File: config.mk
export PLATFORM = ihp-sg13g2
export DESIGN_NAME = rr_mux_4x1
export DESIGN_NICKNAME = d
export VERILOG_FILES = /design/src/rtl/mux_pkg.sv /design/src/rtl/rr_arb4.sv /design/src/rtl/rr_mux_4x1.sv
export SDC_FILE = /design/constraint.sdc
export NUM_CORES = 1
export LEC_CHECK = 0
export BUFFER_PORTS_ARGS = -buffer_cell sg13g2_buf_2
export CAP_MARGIN = 10
export CORE_MARGIN = 20
export CORE_UTILIZATION = 35
export CTS_CLUSTER_DIAMETER = 150
export DETAILED_ROUTE_END_ITERATION = 10
export PLACE_DENSITY = 0.71
export SYNTH_ARGS = -nofsm -noshare
export SYNTH_HDL_FRONTEND = slang
export SYNTH_SLANG_ARGS = --single-unit
File: constraint.sdc
create_clock -name clk -period 1.2 [get_ports clk]
set_input_delay 0.06 -clock clk [delete_from_list [all_inputs] [get_ports clk]]
set_output_delay 0.06 -clock clk [all_outputs]
set_load 0.02 [all_outputs]
File: src/rtl/mux_pkg.sv
// Shared channel constants and round-robin helpers for 4-channel arbitrated blocks.
package mux_pkg;

    localparam int NUM_CH = 4;
    localparam int SEL_W  = 2;

    typedef logic [NUM_CH-1:0] ch_mask_t;
    typedef logic [SEL_W-1:0]  ch_sel_t;

    // One-hot grant: first set bit of valid at or after ptr, wrapping 3 -> 0.
    function automatic ch_mask_t rr_pick(input ch_mask_t valid, input ch_sel_t ptr);
        ch_mask_t g;
        ch_sel_t  idx;
        logic     found;
        g     = '0;
        found = 1'b0;
        for (int i = 0; i < NUM_CH; i++) begin
            idx = ptr + ch_sel_t'(i);
            if (!found && valid[idx]) begin
                g[idx] = 1'b1;
                found  = 1'b1;
            end
        end
        return g;
    endfunction

    function automatic ch_sel_t onehot_to_sel(input ch_mask_t oh);
        ch_sel_t s;
        s = '0;
        for (int i = 0; i < NUM_CH; i++) begin
            if (oh[i]) s = s | ch_sel_t'(i);
        end
        return s;
    endfunction

endpackage

File: src/rtl/rr_arb4.sv
// Round-robin 4-way arbiter with optional per-channel burst hold.
// Latency: grant is combinational from valid; state updates on the xfer strobe.
// Backpressure: state only advances when the caller reports a transfer.
module rr_arb4
    import mux_pkg::*;
#(
    parameter int BURST_LEN = 1
) (
    input  logic     clk,
    input  logic     rst_n,
    input  ch_mask_t valid,
    input  logic     xfer,
    output ch_mask_t grant,
    output ch_sel_t  grant_sel
);

    localparam logic [8:0] BURST_MAX = 9'(BURST_LEN);
    localparam logic [7:0] FIRST_CNT = (BURST_LEN > 1) ? 8'd1 : 8'd0;

    ch_sel_t    ptr;
    ch_sel_t    last_grant;
    logic [7:0] burst_cnt;
    logic [8:0] cnt_inc;
    logic       hold;

    assign hold      = (burst_cnt != 8'd0) && valid[last_grant];
    assign cnt_inc   = {1'b0, burst_cnt} + 9'd1;
    assign grant     = hold ? (ch_mask_t'(1) << last_grant) : rr_pick(valid, ptr);
    assign grant_sel = onehot_to_sel(grant);

    // A non-held grant starts a new burst, so ptr already points past the
    // bursting channel and needs no update when the burst later ends.
    always_ff @(posedge clk or negedge rst_n) begin
        if (!rst_n) begin
            ptr        <= '0;
            last_grant <= '0;
            burst_cnt  <= '0;
        end else if (xfer) begin
            last_grant <= grant_sel;
            if (hold) begin
                burst_cnt <= (cnt_inc < BURST_MAX) ? cnt_inc[7:0] : 8'd0;
            end else begin
                burst_cnt <= FIRST_CNT;
                ptr       <= grant_sel + 2'd1;
            end
        end else if (burst_cnt != 8'd0 && !valid[last_grant]) begin
            burst_cnt <= '0;
        end
    end

endmodule

File: src/rtl/rr_mux_4x1.sv
// 4-to-1 valid/ready merge with round-robin (optionally bursting) arbitration.
// Latency: 1 cycle, registered output, one beat per clock.
// Backpressure: out_ready low holds the output beat and drops all in_ready.
module rr_mux_4x1
    import mux_pkg::*;
#(
    parameter int WIDTH     = 8,
    parameter int BURST_LEN = 1
) (
    input  logic                    clk,
    input  logic                    rst_n,
    input  logic [NUM_CH-1:0]       in_valid,
    input  logic [NUM_CH*WIDTH-1:0] in_data,
    output logic [NUM_CH-1:0]       in_ready,
    output logic                    out_valid,
    output logic [WIDTH-1:0]        out_data,
    output logic [SEL_W-1:0]        out_sel,
    input  logic                    out_ready
);

    logic             load_en;
    logic             xfer;
    ch_mask_t         grant;
    ch_sel_t          grant_sel;
    logic [WIDTH-1:0] grant_dat;

    rr_arb4 #(
        .BURST_LEN (BURST_LEN)
    ) u_arb (
        .clk       (clk),
        .rst_n     (rst_n),
        .valid     (in_valid),
        .xfer      (xfer),
        .grant     (grant),
        .grant_sel (grant_sel)
    );

    assign load_en   = !out_valid || out_ready;
    // Gated by rst_n so no producer sees ready while the block is held in reset.
    assign in_ready  = (rst_n && load_en) ? grant : '0;
    assign xfer      = |(in_valid & in_ready);
    assign grant_dat = in_data[grant_sel*WIDTH +: WIDTH];

    always_ff @(posedge clk or negedge rst_n) begin
        if (!rst_n) begin
            out_valid <= 1'b0;
            out_data  <= '0;
            out_sel   <= '0;
        end else if (xfer) begin
            out_valid <= 1'b1;
            out_data  <= grant_dat;
            out_sel   <= grant_sel;
        end else if (out_ready) begin
            out_valid <= 1'b0;
        end
    end

endmodule
==> results of run 1 <==
flip-flops by register name (all words and copies together), names as in the netlist:
name              cells
out_data              8
u_arb.last_grant      2
out_valid             1
u_arb.ptr             2
critical path, cell delays in order, from the launching register on:
cell      delay [ns]
dfrbpq_2        0.23
mux2_1          0.17
a22oi_1         0.10
and2_2          0.14
buf_2           0.09
a22oi_1         0.07
a221oi_1        0.19
a21o_1          0.11
path summary, 6_finish.rpt:
kind / endpoint / cells past startpoint / from / slack (ns)
worst min register to register: out_data[1] / 1 / out_data[1] / 0.32
worst max-delay path: out_data[2] / 7 / u_arb.ptr[1] / -0.01
worst max register to register: out_data[2] / 7 / u_arb.ptr[1] / -0.01
max in group asynchronous: out_data[0] / 2 / rst_n / 0.88
worst min-delay path: out_valid / 3 / out_ready / 0.09
min in group asynchronous: u_arb.ptr[0] / 1 / rst_n / 0.10
cell type report:
cell class                      count  area [um2]
Clock inverter                      1       5.443
Multi-Input combinational cell     87       881.8
Fill cell                         275        2038
Timing Repair Buffer               82       802.0
Inverter                            3       16.33
Sequential cell                    13       640.5
Clock buffer                        3       27.22
what timing repair did:
item / in CTS / in global routing
setup endpoints to repair: 6 / 10
setup buffers: 2 / 4
resized for setup: 2 / 14
pin swaps: 6 / 11
cell usage after synthesis (3+ instances only):
| cell type | count |
|---|---|
| a221oi_1 | 8 |
| nor2_1 | 7 |
| buf_2 | 3 |
| a21oi_1 | 14 |
| dfrbpq_1 | 13 |
| inv_1 | 3 |
| a21o_1 | 14 |
| or2_1 | 3 |
| o21ai_1 | 5 |
| nand2_1 | 15 |
| nor2b_1 | 3 |
| buf_1 | 3 |
| a22oi_1 | 9 |
| nand3_1 | 3 |
power by group through the flow:
stage / clock network [mW] / logic (mW) / registers (mW)
3_5_place_dp: 0 / 0.578 / 0.782
2_1_floorplan: 0 / 0.320 / 0.831
3_3_place_gp: 0 / 0.562 / 0.780
4_1_cts: 0.145 / 0.586 / 0.772
5_1_grt: 0.157 / 0.706 / 0.785
6_report: 0.140 / 0.651 / 0.776
per-stage QoR:
stage | power [mW] | util, % | setup TNS [ns] | worst slack [ns] | area, um2
floorplan | 1.150 | - | 0 | 0.08136 | 1666
global placement | 1.341 | 50.19 | 0 | 0.02291 | 2214
detailed placement | 1.359 | 50.19 | -0.03600 | -0.01110 | 2214
CTS | 1.502 | 51.34 | -0.009520 | -0.008074 | 2264
global route | 1.647 | 53.81 | -0.4204 | -0.06972 | 2373
finish | 1.567 | 53.81 | -0.01204 | -0.01204 | 2373
cells by family (layout without fill, tap and decap cells):
kind of cell	count (synthesis)	count (layout)	synth area share (%)
compound gates	50	50	33.86
simple gates	36	36	17.32
flops	13	13	38.24
buf+inv	12	89	9.479
mux	1	1	1.090
routing by layer:
metal   part of all wire, %  global-route usage (%)  vias up
Metal5                    0                       0        -
Metal4                  3.2                       0        0
Metal1                    -                       -      576
Metal3                   40                   8.031       33
Metal2                   57                   14.68      498
==> metrics, run 1 <==
status=complete, but fails checks; failing checks=negative setup slack; P per Cell Area=660.3 nW/um2; synth top area cells=dfrbpq_1 (38%), a21o_1 (11%), a21oi_1 (7.6%), a221oi_1 (7.0%), nand2_1 (6.5%); synthesized area=1666 um2; post-route non-filler standard cell count=189; Well Taps=0; Slew HR=92.43%; commonest non-fill, non-tap cells in the layout=buf_2 (60), buf_1 (17), nand2_1 (15); skew final=0.002338 ns; area grow syn2layout=42.48%; worst hold slack=0.08587 ns; hold buffer count at CTS=0; Starting Density=37.76%; I/O Pins=54; #FFs+latches synth=13; Die Width=109.0 um; max-fanout violation count=0; Routed WL=4803 um; leading area contributor after synthesis=dfrbpq_1; CP max FO=4; Initial DRC Count=62; count of final hold-check violations=0; fmax=825.1 MHz; synth warn=1; root buffer cell=buf_2; syn nets=151; Tmin final=1.212 ns; worst-margin pin slew=0.1897 ns; crit path launch type=flip-flop; num rows=17; Lkg Pwr=139.9 nW; critical path arrival=1.27 ns; placed cells=179; most common cell after layout, fill and taps aside=buf_2; crit path kind=flip-flop to flip-flop; RSZ-0062 raised after global routing=true; Crit. End Element=flip-flop; Worst Path Required=1.26 ns; Die H=109.0 um; Max-Cap Viols=0; Pint=1.113 mW; min-delay worst type=input pin to flip-flop; first-pass GRT wire length=7192 um; Mapped Cells=112; WL Metal3=1915 um; core box area=4411 um2; post-synth cell types=20; GRT overflow=0; final setup vio count=1; diodes inserted=0; initial antenna violation count=0; setup slack after layout=-0.01204 ns; post-synth top area share=38.24%; switching share of power=28.97%; routed len/inst=25.41 um; dominant synthesized flop cell=dfrbpq_1; CTS tree=built; Final HPWL DP=4069 um; gpl congestion=0.5573; largest net degree at the start of global routing=9; Max Slew Vio Count=0; clock slew at reported path FFs=0.07 ns; drt drc=0; Avg Inst Size Synth=14.87 um2; Tcrit/Tclk final=101.0%; vias in the first global route=1128; GRT Overall Usage=5.460%; DRT Metal2 WL=2733 um; I/O Buffers=53; Max clock buf depth=2; NumNets Final=229; TritonCTS Buffers=3; clk sinks=13; Max H-tree Level=1; layout cell share with drive strength beyond 1=38.62%; sequential power share=49.5%; Skew-Pair Late Insertion Delay=0.17 ns; Metal4 WL post-DR=153 um; post-route antenna net violation count=0; Net Sw Power=0.4541 mW; Max VDD drop=10.96 mV; Clk pwr share=9.0%; die area=11880 um2; post-synthesis sequential area ratio=38.24%; vias per cell=5.857; vias=1107; logic gate share of total power=41.5%; drt pass-1 iters=4
Note: power is estimated with default switching activity, not from simulation.
==> inputs of run 2 (changes only) <==
--- a/config.mk
+++ b/config.mk
@@ -9,6 +9,7 @@
 export CAP_MARGIN = 10
 export CORE_MARGIN = 20
 export CORE_UTILIZATION = 35
+export CTS_BUF_LIST = sg13g2_buf_16
 export CTS_CLUSTER_DIAMETER = 150
 export DETAILED_ROUTE_END_ITERATION = 10
 export PLACE_DENSITY = 0.71
==> run 2 against run 1 <==
Compared with the run above: the flow still finishes with violations (negative setup slack); worst hold slack improved by 0.063 ns; global-route usage increased by 0.30 points; via count decreased by 1.7%; sequential share of layout area decreased by 1.1 points; critical path type unchanged; critical endpoint is now out_data[4]; largest cell class unchanged; highest routed layer unchanged.
==> metrics, run 2 (synthesis gave the netlist of run 1 again) <==
status=complete, but fails checks; failing checks=negative setup slack; Starting Density=37.76% (unchanged); drt pass-1 iters=4 (unchanged); Well Taps=0 (unchanged); Placed Instance Area=2214 um2 (unchanged); worst hold slack=0.1488 ns (+0.06288 ns); footprint of the multi-input gates=907.2 um2 (+2.9%); Initial DRC Count=73 (+18%); clk sinks=13 (unchanged); Max Slew Vio Count=0 (unchanged); Lkg Pwr=138.9 nW (-0.72%); num rows=17 (unchanged); Tcrit/Tclk final=100.4% (-0.61 points); Worst Hold Endpoint=out_valid; Max VDD drop=3.908 mV (-64%); largest net degree at the start of global routing=9 (unchanged); largest reg by FF count=out_data; clock slew at reported path FFs=0.02 ns (-0.05 ns); min-delay worst type=input pin to flip-flop; initial antenna violation count=0 (unchanged); TritonCTS Buffers=3 (unchanged); critical path arrival=1.21 ns (-0.06 ns); first-pass GRT wire length=7423 um (+3.2%); Die Width=109.0 um (unchanged); fmax=830.1 MHz (+0.61%); Register Area=640.5 um2 (unchanged); placed cells=179 (unchanged); Metal4 WL post-DR=125 um (-18%); Fin Setup TNS=-0.006657 ns (+0.005378 ns); WL Metal3=2002 um (+4.5%); leading registers by flop count=out_data x8, u_arb.last_grant x2, u_arb.ptr x2; vias in the first global route=1133 (+0.44%); commonest non-fill, non-tap cells in the layout=buf_2 (61), nand2_1 (15), a21o_1 (14); DRT Metal2 WL=2826 um (+3.4%); max-fanout violation count=0 (unchanged); FF-to-FF Start=u_arb.ptr[1]; CP max FO=8 (+4); NumNets Final=227 (-0.87%); vias=1088 (-1.7%); Die H=109.0 um (unchanged); Skew-Pair Late Insertion Delay=0.12 ns (-0.05 ns); max reg flops=8 (unchanged); I/O Pins=54 (unchanged); post-route antenna net violation count=0 (unchanged); layout cell share with drive strength beyond 1=42.78% (+4.2 points); worst-margin pin slew=0.1858 ns (-0.003904 ns); post-route non-filler standard cell count=187 (-1.1%); GRT Overall Usage=5.761% (+0.30 points); r2r worst-path depth=7 (unchanged); Fillers=257 (-6.5%); skew final=0.0008969 ns (-0.001441 ns); final setup vio count=2 (+1); Final HPWL DP=4069 um (unchanged); Max-Cap Viols=0 (unchanged); setup slack after layout=-0.004713 ns (+0.007323 ns); I/O Buffers=53 (unchanged); Slew HR=92.59% (+0.16 points); hold depth=3 (unchanged); vias per cell=5.818 (-0.67%); P per Cell Area=781.7 nW/um2 (+18%); core box area=4411 um2 (unchanged); routed len/inst=26.49 um (+4.2%); root buffer cell=buf_16; Tmin final=1.205 ns (-0.007323 ns); CTS tree=built; area grow syn2layout=48.69%; die area=11880 um2 (unchanged); GRT overflow=0 (unchanged); crit path launch type=flip-flop; crit path kind=flip-flop to flip-flop; gpl congestion=0.5573 (unchanged); count of final hold-check violations=0 (unchanged); Routed WL=4953 um (+3.1%); Worst Path Required=1.20 ns (-0.06 ns); Reg-to-Reg End=out_data[4]; RSZ-0062 raised after global routing=true; Reg2Reg Setup Slack=-0.005 ns (about the same); diodes inserted=0 (unchanged); design area=2477 um2 (+4.4%); Hold Crit Start=out_ready; Crit. End Element=flip-flop; most common cell after layout, fill and taps aside=buf_2; Max clock buf depth=2 (unchanged); drt drc=0 (unchanged); Max H-tree Level=1 (unchanged)
==> run 2: cell count changes in the layout (fill, tap and decap cells not counted), moves of 3 or more <==
cell	delta
a21oi_2	+4
buf_1	-4
buf_16	+3
a21oi_1	-4
==> run 2: metrics by stage <==
step           util, %  power (mW)  worst slack (ns)
3_5_place_dp     50.19       1.359          -0.01110
5_1_grt          56.15       2.015          -0.07600
6_report         56.15       1.936         -0.004713
4_1_cts          54.26       1.889          0.005754
3_3_place_gp     50.19       1.341           0.02291
2_1_floorplan        -       1.150           0.08136
==> run 2: worst max-delay path by stage <==
stage                 startpoint           to  slack (ns)  depth (start not counted)
CTS                 u_arb.ptr[1]  out_data[2]       0.006                          9
finish              u_arb.ptr[1]  out_data[4]      -0.005                          7
detailed placement  u_arb.ptr[1]  out_data[2]       -0.01                          9
global placement    u_arb.ptr[1]  out_data[5]        0.02                          9
global route        u_arb.ptr[1]  out_data[2]       -0.08                          7
floorplan           u_arb.ptr[1]  out_data[6]        0.08                          8
==> run 2: routing by layer <==
layer / GRT usage, % / part of all wire (%) / vias up
Metal5: 0 / 0 / -
Metal4: 0 / 2.5 / 0
Metal3: 8.269 / 40 / 26
Metal2: 15.77 / 57 / 491
Metal1: - / - / 571
==> run 2: power breakdown <==
| part | switching [mW] | internal (mW) |
|---|---|---|
| clock network | 0.126 | 0.366 |
| logic | 0.329 | 0.328 |
| registers | 0.0477 | 0.738 |
| total | 0.503 | 1.43 |
==> run 2: cell type report <==
type | instances | area share (%)
clock inverter | 1 | 0.2198
clock buffer | 3 | 5.494
multi-input combinational | 87 | 36.63
timing repair buffer | 80 | 31.14
inverter | 3 | 0.6593
sequential | 13 | 25.86
==> run 2: what timing repair did <==
action | in CTS | in global routing
hold buffers | 0 | 0
hold endpoints to repair | 0 | 0
pin swaps | 5 | 9
resized for setup | 5 | 17
gates cloned | 0 | 0
setup endpoints to repair | 5 | 9
setup buffers | 1 | 3
==> run 2: critical path: stages (launching register included) <==
cell,delay [ns]
dfrbpq_2,0.20
mux2_1,0.18
a22oi_1,0.10
and2_2,0.14
buf_4,0.12
a22oi_1,0.08
a221oi_1,0.17
a21o_1,0.10
==> inputs of run 3 (changes only) <==
--- a/config.mk
+++ b/config.mk
@@ -13,6 +13,7 @@
 export CTS_CLUSTER_DIAMETER = 150
 export DETAILED_ROUTE_END_ITERATION = 10
 export PLACE_DENSITY = 0.71
+export SKIP_LAST_GASP = 1
 export SYNTH_ARGS = -nofsm -noshare
 export SYNTH_HDL_FRONTEND = slang
 export SYNTH_SLANG_ARGS = --single-unit
==> run 3 against run 2 <==
Compared with the run above: the flow still finishes with violations (negative setup slack); combinational power about the same; global-route usage stayed put; core utilization about the same; setup slack lost 0.0064 ns; flip-flop and latch count stayed put; via count is 0.55% higher; largest cell class unchanged; routed wire length is 0.20% lower; clock skew is essentially flat; count of clock-buffer cells in the layout unchanged; die area unchanged.
==> metrics, run 3 (synthesis gave the netlist of run 1 again) <==
Placed Instance Area=2214 um2 (unchanged); Reg-to-Reg End=out_data[2]; num rows=17 (unchanged); fmax=825.7 MHz (-0.53%); commonest non-fill, non-tap cells in the layout=buf_2 (60), nand2_1 (15), a21o_1 (14), buf_1 (14), dfrbpq_1 (11); crit path launch type=flip-flop; Max-Cap Viols=0 (unchanged); Worst path most repeated cell=a22oi_1; critical path's largest stage delay=0.21 ns (about the same); vias per cell=5.850 (+0.55%); CP Buf/Inv Count=1 (unchanged); TritonCTS Buffers=3 (unchanged); Max H-tree Level=1 (unchanged); hold buffer count at CTS=0 (unchanged); Worst Hold Endpoint=out_valid; drt pass-1 iters=4 (unchanged); Die H=109.0 um (unchanged); Tcrit/Tclk final=100.9% (+0.53 points); root buffer cell=buf_16; largest net degree at the start of global routing=9 (unchanged); initial antenna violation count=0 (unchanged); die area=11880 um2 (unchanged); failing checks=negative setup slack; clock slew at reported path FFs=0.02 ns (about the same); RSZ-0062 raised after global routing=true; Initial DRC Count=97 (+33%); Routed WL=4943 um (-0.20%); Max Slew Vio Count=0 (unchanged); I/O Pins=54 (unchanged); max reg flops=8 (unchanged); skew final=0.0006168 ns (-0.0002801 ns); GRT Overall Usage=5.761% (unchanged); critical path arrival=1.22 ns (about the same); crit path kind=flip-flop to flip-flop; gpl congestion=0.5573 (unchanged); post-route antenna net violation count=0 (unchanged); design area=2475 um2 (about the same); Lkg Pwr=139.2 nW (+0.23%); post-route non-filler standard cell count=187 (unchanged); setup slack after layout=-0.01113 ns (-0.006417 ns); Die Width=109.0 um (unchanged); diodes inserted=0 (unchanged); area grow syn2layout=48.58% (about the same); Well Taps=0 (unchanged); Total Power=1.932 mW (-0.23%); P per Cell Area=780.5 nW/um2 (-0.15%); largest reg by FF count=out_data; final setup vio count=1 (-1); leading registers by flop count=out_data x8, u_arb.last_grant x2, u_arb.ptr x2; footprint of the multi-input gates=907.2 um2 (unchanged); placed cells=179 (unchanged); r2r worst-path depth=7 (unchanged); Reg2Reg Setup Slack=-0.01 ns (about the same); CP max FO=4 (-4); critical path cell sequence=mux2_1, a22oi_1, and2_2, buf_2, a22oi_1, a221oi_1, a21o_1; worst-margin pin slew=0.1763 ns (-0.009487 ns); drt drc=0 (unchanged); I/O Buffers=53 (unchanged); FF-to-FF Start=u_arb.ptr[1]; first-pass GRT wire length=7423 um (unchanged); max-fanout violation count=0 (unchanged); most common cell after layout, fill and taps aside=buf_2; CP top delay family=compound AO/OA/AOI/OAI gates; Fin Setup TNS=-0.01113 ns (-0.004473 ns); Starting Density=37.76% (unchanged); Skew-Pair Late Insertion Delay=0.12 ns (about the same); count of final hold-check violations=0 (unchanged); Register Area=640.5 um2 (unchanged); Crit. End Element=flip-flop; hold depth=3 (unchanged); Worst Path Required=1.20 ns (about the same); NumNets Final=227 (unchanged); CP Depth=7 (unchanged); worst hold slack=0.1475 ns (-0.001211 ns); status=complete, but fails checks; slowest CP cell=dfrbpq_2; Slew HR=92.97% (+0.38 points); layout cell share with drive strength beyond 1=42.25% (-0.53 points); Tmin final=1.211 ns (+0.006417 ns); crit path from=u_arb.ptr[1]; Max clock buf depth=2 (unchanged); vias=1094 (+0.55%); Max VDD drop=6.084 mV (+56%); clk sinks=13 (unchanged); Final HPWL DP=4069 um (unchanged); core box area=4411 um2 (unchanged); CTS tree=built; Hold Crit Start=out_ready; Fillers=257 (unchanged); routed len/inst=26.43 um (-0.20%); min-delay worst type=input pin to flip-flop; GRT overflow=0 (unchanged); vias in the first global route=1133 (unchanged)
run 3: report_power, final:
group / switching [mW] / internal [mW] / total, mW
clock network: 0.124 / 0.366 / 0.490
registers: 0.0484 / 0.738 / 0.786
logic: 0.328 / 0.327 / 0.655
total: 0.501 / 1.43 / 1.93
run 3: metrics by stage:
step                      util, %  setup WS [ns]
final                       56.11       -0.01113
after detailed placement    50.19       -0.01110
after CTS                   54.26       0.005754
after global placement      50.19        0.02291
after floorplan                 -        0.08136
after global routing        56.11       -0.07280
run 3: cell type report:
type,instances,area share (%)
Multi-Input combinational cell,87,36.66
Inverter,3,0.6598
Timing Repair Buffer,80,31.09
Clock inverter,1,0.2199
Clock buffer,3,5.499
Sequential cell,13,25.88
run 3: worst max path at each step:
| stage | end | slack [ns] |
|---|---|---|
| after global placement | out_data[5] | 0.02 |
| after floorplan | out_data[6] | 0.08 |
| after global routing | out_data[2] | -0.07 |
| after CTS | out_data[2] | 0.006 |
| after detailed placement | out_data[2] | -0.01 |
| final | out_data[2] | -0.01 |
run 3: repair_timing:
action / 4_1_cts / 5_1_grt
pin swaps: 5 / 9
setup endpoints to repair: 5 / 9
resized for setup: 5 / 16
setup buffers: 1 / 3
run 3: worst register-to-register path, delay by kind of cell, from the launching register on:
family | cells | stage delay [ns]
and+or+nand+nor | 1 | 0.14
AOI/OAI and AO/OA | 4 | 0.48
DFF | 1 | 0.21
buffers and inverters | 1 | 0.09
muxes | 1 | 0.18
run 3: per-layer routing:
layer,part of all wire [%],wire length [um],up-vias,global-route usage (%)
Metal5,0,0,-,0
Metal4,3.5,175,0,0
Metal3,41,2002,40,8.269
Metal2,56,2765,483,15.77
Metal1,-,-,571,-
